## config.mk

```make
export PLATFORM = asap7
export DESIGN_NAME = sap_ram16x8
export DESIGN_NICKNAME = d
export VERILOG_FILES = /design/src/rtl/sap_ram16x8.sv
export SDC_FILE = /design/constraint.sdc
export NUM_CORES = 1
export LEC_CHECK = 0
export ABC_AREA = 1
export BUFFER_PORTS_ARGS = -buffer_cell BUFx2_ASAP7_75t_R
export CORE_UTILIZATION = 60
export CORNER = TC
export DETAILED_ROUTE_END_ITERATION = 7
export GPL_ROUTABILITY_DRIVEN = 1
export PLACE_DENSITY = 0.84
export SETUP_SLACK_MARGIN = 5.0
export SYNTH_ARGS = -nofsm -noshare
export SYNTH_HDL_FRONTEND = slang
export SYNTH_SLANG_ARGS = --single-unit
```

## constraint.sdc

```tcl
# times in ps, capacitances in fF
create_clock -name clk -period 561 [get_ports clk]
set_input_delay 112.2 -clock clk [delete_from_list [all_inputs] [get_ports clk]]
set_output_delay 112.2 -clock clk [all_outputs]
set_load 2 [all_outputs]
```

## src/rtl/sap_ram16x8.sv

```systemverilog
// -----------------------------------------------------------------------------
// sap_ram16x8
//   16 x 8 program/data RAM for an SAP-style datapath. It has two modes:
//   - Program mode (prog=1): an external loader writes bytes through a
//     strobe/acknowledge handshake. A write pointer auto-increments after
//     each write and can be preloaded from addr.
//   - Run mode (prog=0): registered reads at addr, with a one-cycle valid
//     pulse for each read.
//
// Optional feature (macro SAP_RAM_PARITY_EN):
//   Each word stores a ninth even-parity bit. The macro adds the par_inj input
//   and the ram_perr output.
//
// Ports:
//   clk        in   rising-edge clock
//   rst_n      in   synchronous active-low reset; has priority over all inputs
//   prog       in   1 = program mode, 0 = run mode
//   addr       in   [AW] read address (from the MAR); also the pointer preload value
//   ce         in   run-mode read enable; one read per cycle while high
//   ld_ptr     in   program mode: load the write pointer from addr
//   wr_stb     in   loader write strobe; already synchronous to clk
//   wr_data    in   [DW] byte to write
//   par_inj    in   (parity build) invert the stored parity bit of this write
//   wr_ack     out  high from the write cycle until wr_stb is seen low
//   ptr        out  [AW] current loader write pointer
//   wrap       out  one-cycle pulse when the pointer wraps from 15 to 0
//   ram_out    out  [DW] registered read data; holds its value between reads
//   ram_valid  out  one-cycle pulse per completed read
//   ram_perr   out  (parity build) parity mismatch on the read data
// -----------------------------------------------------------------------------
module sap_ram16x8 #(
  parameter int DW = 8,
  parameter int AW = 4
) (
  input  logic          clk,
  input  logic          rst_n,
  input  logic          prog,
  input  logic [AW-1:0] addr,
  input  logic          ce,
  input  logic          ld_ptr,
  input  logic          wr_stb,
  input  logic [DW-1:0] wr_data,
`ifdef SAP_RAM_PARITY_EN
  input  logic          par_inj,
  output logic          ram_perr,
`endif
  output logic          wr_ack,
  output logic [AW-1:0] ptr,
  output logic          wrap,
  output logic [DW-1:0] ram_out,
  output logic          ram_valid
);

  localparam int DEPTH = 2 ** AW;
`ifdef SAP_RAM_PARITY_EN
  localparam int MW = DW + 1;   // parity bit is stored in the MSB
`else
  localparam int MW = DW;
`endif

  typedef enum logic {
    S_IDLE,
    S_WR_HOLD
  } state_t;

  state_t        r_state;
  state_t        w_state_nxt;

  logic [MW-1:0] r_mem [DEPTH];
  logic [AW-1:0] r_ptr;
  logic          r_wr_ack;
  logic          r_wrap;
  logic          r_stb_q;       // wr_stb value at the previous edge
  logic          r_stb_armed;   // wr_stb has been seen low since reset
  logic [DW-1:0] r_ram_out;
  logic          r_ram_valid;

  logic          w_stb_edge;
  logic          w_wr_en;
  logic          w_ld_en;
  logic [AW-1:0] w_wr_addr;
  logic [MW-1:0] w_wr_word;
  logic [MW-1:0] w_rd_word;
  logic          w_rd_en;

  // The history register is cleared by reset. On its own, that would make a
  // strobe held high through reset look like a new edge on the first cycle
  // after reset. The armed flag blocks this: an edge counts only after
  // wr_stb has been sampled low at least once outside reset.
  assign w_stb_edge = wr_stb & ~r_stb_q & r_stb_armed;
  assign w_rd_en    = ~prog & ce;
  assign w_rd_word  = r_mem[addr];

`ifdef SAP_RAM_PARITY_EN
  assign w_wr_word = {(^wr_data) ^ par_inj, wr_data};
`else
  assign w_wr_word = wr_data;
`endif

  // ---------------------------------------------------------------------------
  // Handshake FSM: state register
  // ---------------------------------------------------------------------------
  always_ff @(posedge clk) begin
    if (!rst_n) r_state <= S_IDLE;
    else        r_state <= w_state_nxt;
  end

  // ---------------------------------------------------------------------------
  // Handshake FSM: next state and write/load controls
  // ---------------------------------------------------------------------------
  // NOTE: every output of this block gets a default first. Without the
  // defaults, any path that skips an assignment would infer a latch.
  always_comb begin
    w_state_nxt = r_state;
    w_wr_en     = 1'b0;
    w_ld_en     = 1'b0;
    unique case (r_state)
      S_IDLE: begin
        if (prog) begin
          w_ld_en = ld_ptr;
          if (w_stb_edge) begin
            w_wr_en     = 1'b1;
            w_state_nxt = S_WR_HOLD;
          end
        end
      end
      S_WR_HOLD: begin
        if (!wr_stb || !prog) w_state_nxt = S_IDLE;
      end
      default: w_state_nxt = S_IDLE;
    endcase
    // A pointer load in the same cycle as a write redirects that write.
    w_wr_addr = w_ld_en ? addr : r_ptr;
  end

  // ---------------------------------------------------------------------------
  // Pointer, acknowledge, wrap pulse and strobe history
  // ---------------------------------------------------------------------------
  // NOTE: sequential state uses non-blocking assignments only. All flops
  // then update together at the edge, whatever order the code is written in.
  always_ff @(posedge clk) begin
    if (!rst_n) begin
      r_ptr       <= '0;
      r_wr_ack    <= 1'b0;
      r_wrap      <= 1'b0;
      r_stb_q     <= 1'b0;
      r_stb_armed <= 1'b0;
    end else begin
      r_stb_q  <= wr_stb;
      if (!wr_stb) r_stb_armed <= 1'b1;
      r_wr_ack <= (w_state_nxt == S_WR_HOLD);
      r_wrap   <= 1'b0;
      if (w_wr_en) begin
        r_ptr  <= w_wr_addr + AW'(1);
        r_wrap <= (w_wr_addr == {AW{1'b1}});
      end else if (w_ld_en) begin
        r_ptr  <= addr;
      end
    end
  end

  // ---------------------------------------------------------------------------
  // Storage array
  // ---------------------------------------------------------------------------
  // NOTE: the array is built from flops so that reset can clear every word.
  // A macro SRAM could not be cleared this way, and its contents would be
  // left undefined after reset.
  always_ff @(posedge clk) begin
    if (!rst_n) begin
      for (int i = 0; i < DEPTH; i++) r_mem[i] <= '0;
    end else if (w_wr_en) begin
      r_mem[w_wr_addr] <= w_wr_word;
    end
  end

  // ---------------------------------------------------------------------------
  // Run-mode registered read
  // ---------------------------------------------------------------------------
  always_ff @(posedge clk) begin
    if (!rst_n) begin
      r_ram_out   <= '0;
      r_ram_valid <= 1'b0;
    end else begin
      r_ram_valid <= w_rd_en;
      if (w_rd_en) r_ram_out <= w_rd_word[DW-1:0];
    end
  end

`ifdef SAP_RAM_PARITY_EN
  logic r_ram_perr;

  // Even parity over data and stored bit: a nonzero XOR means a mismatch.
  always_ff @(posedge clk) begin
    if (!rst_n)       r_ram_perr <= 1'b0;
    else if (w_rd_en) r_ram_perr <= ^w_rd_word;
    else              r_ram_perr <= 1'b0;
  end

  assign ram_perr = r_ram_perr;
`endif

  assign wr_ack    = r_wr_ack;
  assign ptr       = r_ptr;
  assign wrap      = r_wrap;
  assign ram_out   = r_ram_out;
  assign ram_valid = r_ram_valid;

endmodule

```

**Word level (Yosys, flattened, before mapping)**

Memory sizes are Yosys's and may differ from the RTL's. A register that Yosys moved wholly into a read port is not among the register bits.
Cells that the tools add are included.

- Shift-type cells: 0
- Divide/modulo/power cells: 0
- Add/sub/neg operators: 1
- $mul: 0
- Muxes and demuxes: 16
- Eq/ne operators: 1
- Order comparisons: 0
- Reductions and logical operators: 6
- Bitwise operators: 6

Operators with widths:

| operator | count |
|---|---|
| $mux 4 | 3 |
| $mux 1 | 11 |
| $mux 8 | 1 |
| $reduce_or 8->1 | 1 |
| $add 4x1->4 const B | 1 |
| $eq 4x4->1 const B | 1 |
| $and 1x1->1 | 3 |
| $logic_not 1->1 | 3 |
| $not 1->1 | 3 |
| $pmux 1 s2 | 1 |
| $reduce_and 2->1 | 1 |
| $logic_or 1x1->1 | 1 |

- Bits in latches: 0
- Output and inout bits: 15
- Flip-flop bits (word level): 9
- Bits in read-only memories: 0
- Word-level logic and storage cells: 37
- Input bits: 18
- Memories kept: 1
- RAM bits: 128

Memories:

| name | words | bits a word | rd ports | clocked after Yosys merged registers in | wr ports | line | text |
|---|---|---|---|---|---|---|---|
| r_mem | 16 | 8 | 1 | 1 | 16 | 69 | `logic [MW-1:0] r_mem [DEPTH];` |

**Longest topological paths before layout**

- Word-level depth: 11
- Depth in mapped cells: 9

**Least setup slack after synthesis**

Ideal clock, no wire load.

- Kind: input port to flip-flop
- Start point: in prog
- End point: mem r_mem[13][0] (netlist bit)
- Required time: 540.5 ps
- Setup time: 20.5 ps
- Path slack: 210.1 ps
- Data arrival time: 330.4 ps
- Stages: 9
- Cells stage by stage: BUFx6f -> NAND3x2 -> BUFx6f -> OAI21x1 -> AND3x1 -> BUFx6f -> BUFx6f -> NAND3x1 -> NAND2x2

RTL lines:

| what | line | text |
|---|---|---|
| from (decl) | 37 | `input logic prog,` |
| to (decl) | 69 |  |

==> reports/metrics.cfg <==
[clock_network]
htreeDepth = 4
clock_insertion_delay_at_the_later_pin_of_the_skew_report_ps = 89
cts_repair_resize_count = 0
clkSlewWorstSetupHoldPaths_ps = 16
cts_setup_buffers = 0
cts_inserted_buffers = 17
cts-root-buf = BUFx4
max-clock-path-buffers = 2
tritoncts_num_sinks = 145
ctsHoldBuffers = 0
tritoncts = done

[cells_and_area]
fillerInstances = 921
share_of_layout_cells_above_drive_strength_1 = 0.159
diodes = 0
growth_of_design_area_from_synthesis_to_finish_pct = 4.98
stdcell_area_sq_um = 125
nets = 863

[floorplan]
initial_utilization = 0.617
fp.dieArea_sq_um = 259
num_io_pins = 33
dieHeight_um = 16.1
die_w_um = 16.1
core_area_sq_um = 193
fp-row-count = 51

[placed_design]
dpl.hpwl_um = 1590
post-place-ws_ps = 99.5
placed_cell_area_sq_um = 119
placement.io_buffers = 32
gpl.final_weighted_congestion = 0.580

[setup_path]
critical_path_arrival_ps = 473
crit_path_start_kind = flop
critical_path.reg2reg.startpoint = wr_ack
crit_start = wr_ack
critical_path_class = flop to flop
critical_path_peak_fanout = 32
worst-endpoint-required_ps = 635
worst_setup_path_end_kind = flop

[timing]
slack_of_the_critical_path_ps = 162
finalWorstPathRequiredPeriod_ps = 399
clock_skew_ps = 9.68
max_freq_mhz = 2510
rsz0062_at_grt = no
finalCritPeriodShare = 0.711
finalHoldViolCount = 0
maxSlewViolCount = 0
setup-violations-final = 0
tns_ps = 0
maxSlewHeadroom = 0.211
actual_transition_at_the_worst_max_transition_pin_ps = 252

[run_status]
outcome = finished clean

[power]
static_leak_nw = 104
vdd_ir_drop_max_v = 0.00258
cell_pwr_density_mw_per_mm2 = 5790

[drt]
drt.antenna.violating_nets = 0
route.final.wire_length_um = 2390
detailroute.via_count = 7618
vias_per_cell = 7.94
detailedRoute.firstPassIterationCount = 6
detail_route.iter0.violations = 127
route.detailed.wl_per_inst_um = 2.50
detail_route.drc_violations = 0

[yosys]
synth_cells = 854
synth_top_area_frac = 0.355
synth_largest_area_cell = DFFHQNx1
post_synthesis_area_per_instance_sq_um = 0.140
synthDistinctLibCells = 27
synth.yosys.seq_area_share = 0.355
synth.yosys.warnings = 1
synth_top_cells_by_area = DFFHQNx1, NAND3x1, OAI21x1
dominantRegCellSynth = DFFHQNx1
synthesis.nets = 872
syn-cell-area_sq_um = 119
most_common_cell_in_the_synthesized_netlist = DFFHQNx1
synth_common_cells = DFFHQNx1, OAI21x1, NAND3x1, AO21x1, NAND2x1
asyncSetResetFlopFracSynth = 0
ys_ff_latch = 145

[min_path]
holdCritStartpoint = wr_stb
worst_hold_path_type = primary input to flop

[global_routing]
grt_pass1_vias = 7202
gr-usage-all-layers = 0.114
grt_pass1_wl_um = 3750
total_gr_overflow = 0
grt_max_degree = 56

[run]
timing.max_cap.violations = 0

[power breakdown]
group	leakage, nW	total [mW]	internal [mW]	switching (mW)
combinational	63.8	0.0936	0.0244	0.0691
clock	8.17	0.318	0.188	0.130
sequential	31.8	0.313	0.311	0.00245
[sequential cells by signal, indices dropped and copies added (netlist names)]
register     flops
r_mem          128
ram_out          8
ptr              4
r_stb_armed      1
r_stb_q          1
ram_valid        1
wr_ack           1
wrap             1
[per-layer routing]
layer | up-vias | global-route usage | routed length, um
M3 | 481 | 0.243 | 1260
M7 | - | 0 | 0
M4 | 46 | 0.0262 | 254
M5 | 0 | 0.0213 | 40
M2 | 4225 | 0.259 | 841
M6 | 0 | 0 | 0
M1 | 2866 | - | -
[cell usage in the layout (no fill, tap or decap), types with 3 or more instances in the layout]
master / instances
OAI21x1: 139
BUFx2: 33
NOR2x1: 14
NAND2x2: 9
AO21x1: 81
INVx2: 4
NAND2x1: 81
INVx5: 4
BUFx10: 18
OR3x1: 5
DFFHQNx1: 145
OA21x2: 12
AOI21x1: 60
NOR2x2: 4
OAI22x1: 3
INVx3: 3
BUFx3: 13
INVx1: 55
AOI22x1: 3
AND2x2: 26
NAND3x1: 131
[stage by stage]
stage	util	instances	hold WS, ps	power (mW)
3_5_place_dp	0.617	928	51.4	0.417
2_1_floorplan	-	854	49.5	0.407
3_3_place_gp	0.617	928	50.8	0.415
6_report	0.647	959	43.4	0.725
4_1_cts	0.647	959	44.6	0.723
5_1_grt	0.647	959	40.7	0.736
[kinds of logic (layout without fill, tap and decap cells)]
family	Yosys count	count (layout)	share of synthesized area
AO/OA/AOI/OAI	299	299	0.273
AND/OR/NAND/NOR	276	276	0.295
flip-flops	145	145	0.355
buffers and inverters	134	137	0.0774
[area by class of cell]
cell class / instances / area [sq um] / area share
Tap cell: 102 / 2.97 / 0.0238
Clock buffer: 23 / 4.84 / 0.0387
Multi-Input combinational cell: 575 / 67.7 / 0.541
Clock inverter: 8 / 0.948 / 0.00757
Timing Repair Buffer: 47 / 3.76 / 0.0301
Inverter: 59 / 2.64 / 0.0211
Sequential cell: 145 / 42.3 / 0.338
[final timing paths]
path,slack (ps),cells past startpoint,endpoint
max,162,5,r_mem[14][2]
min,43,2,r_stb_armed
max reg2reg,162,5,r_mem[14][2]
min reg2reg,51,1,r_mem[4][3]
[worst max-delay path: stages (launching register included)]
cell,delay (ps)
DFFHQNx1,83
NAND3x2,45
OAI21x1,54
NOR3x2,113
NAND3x1,53
OAI21x1,18
No activity file was read; power rests on OpenSTA's default activity.
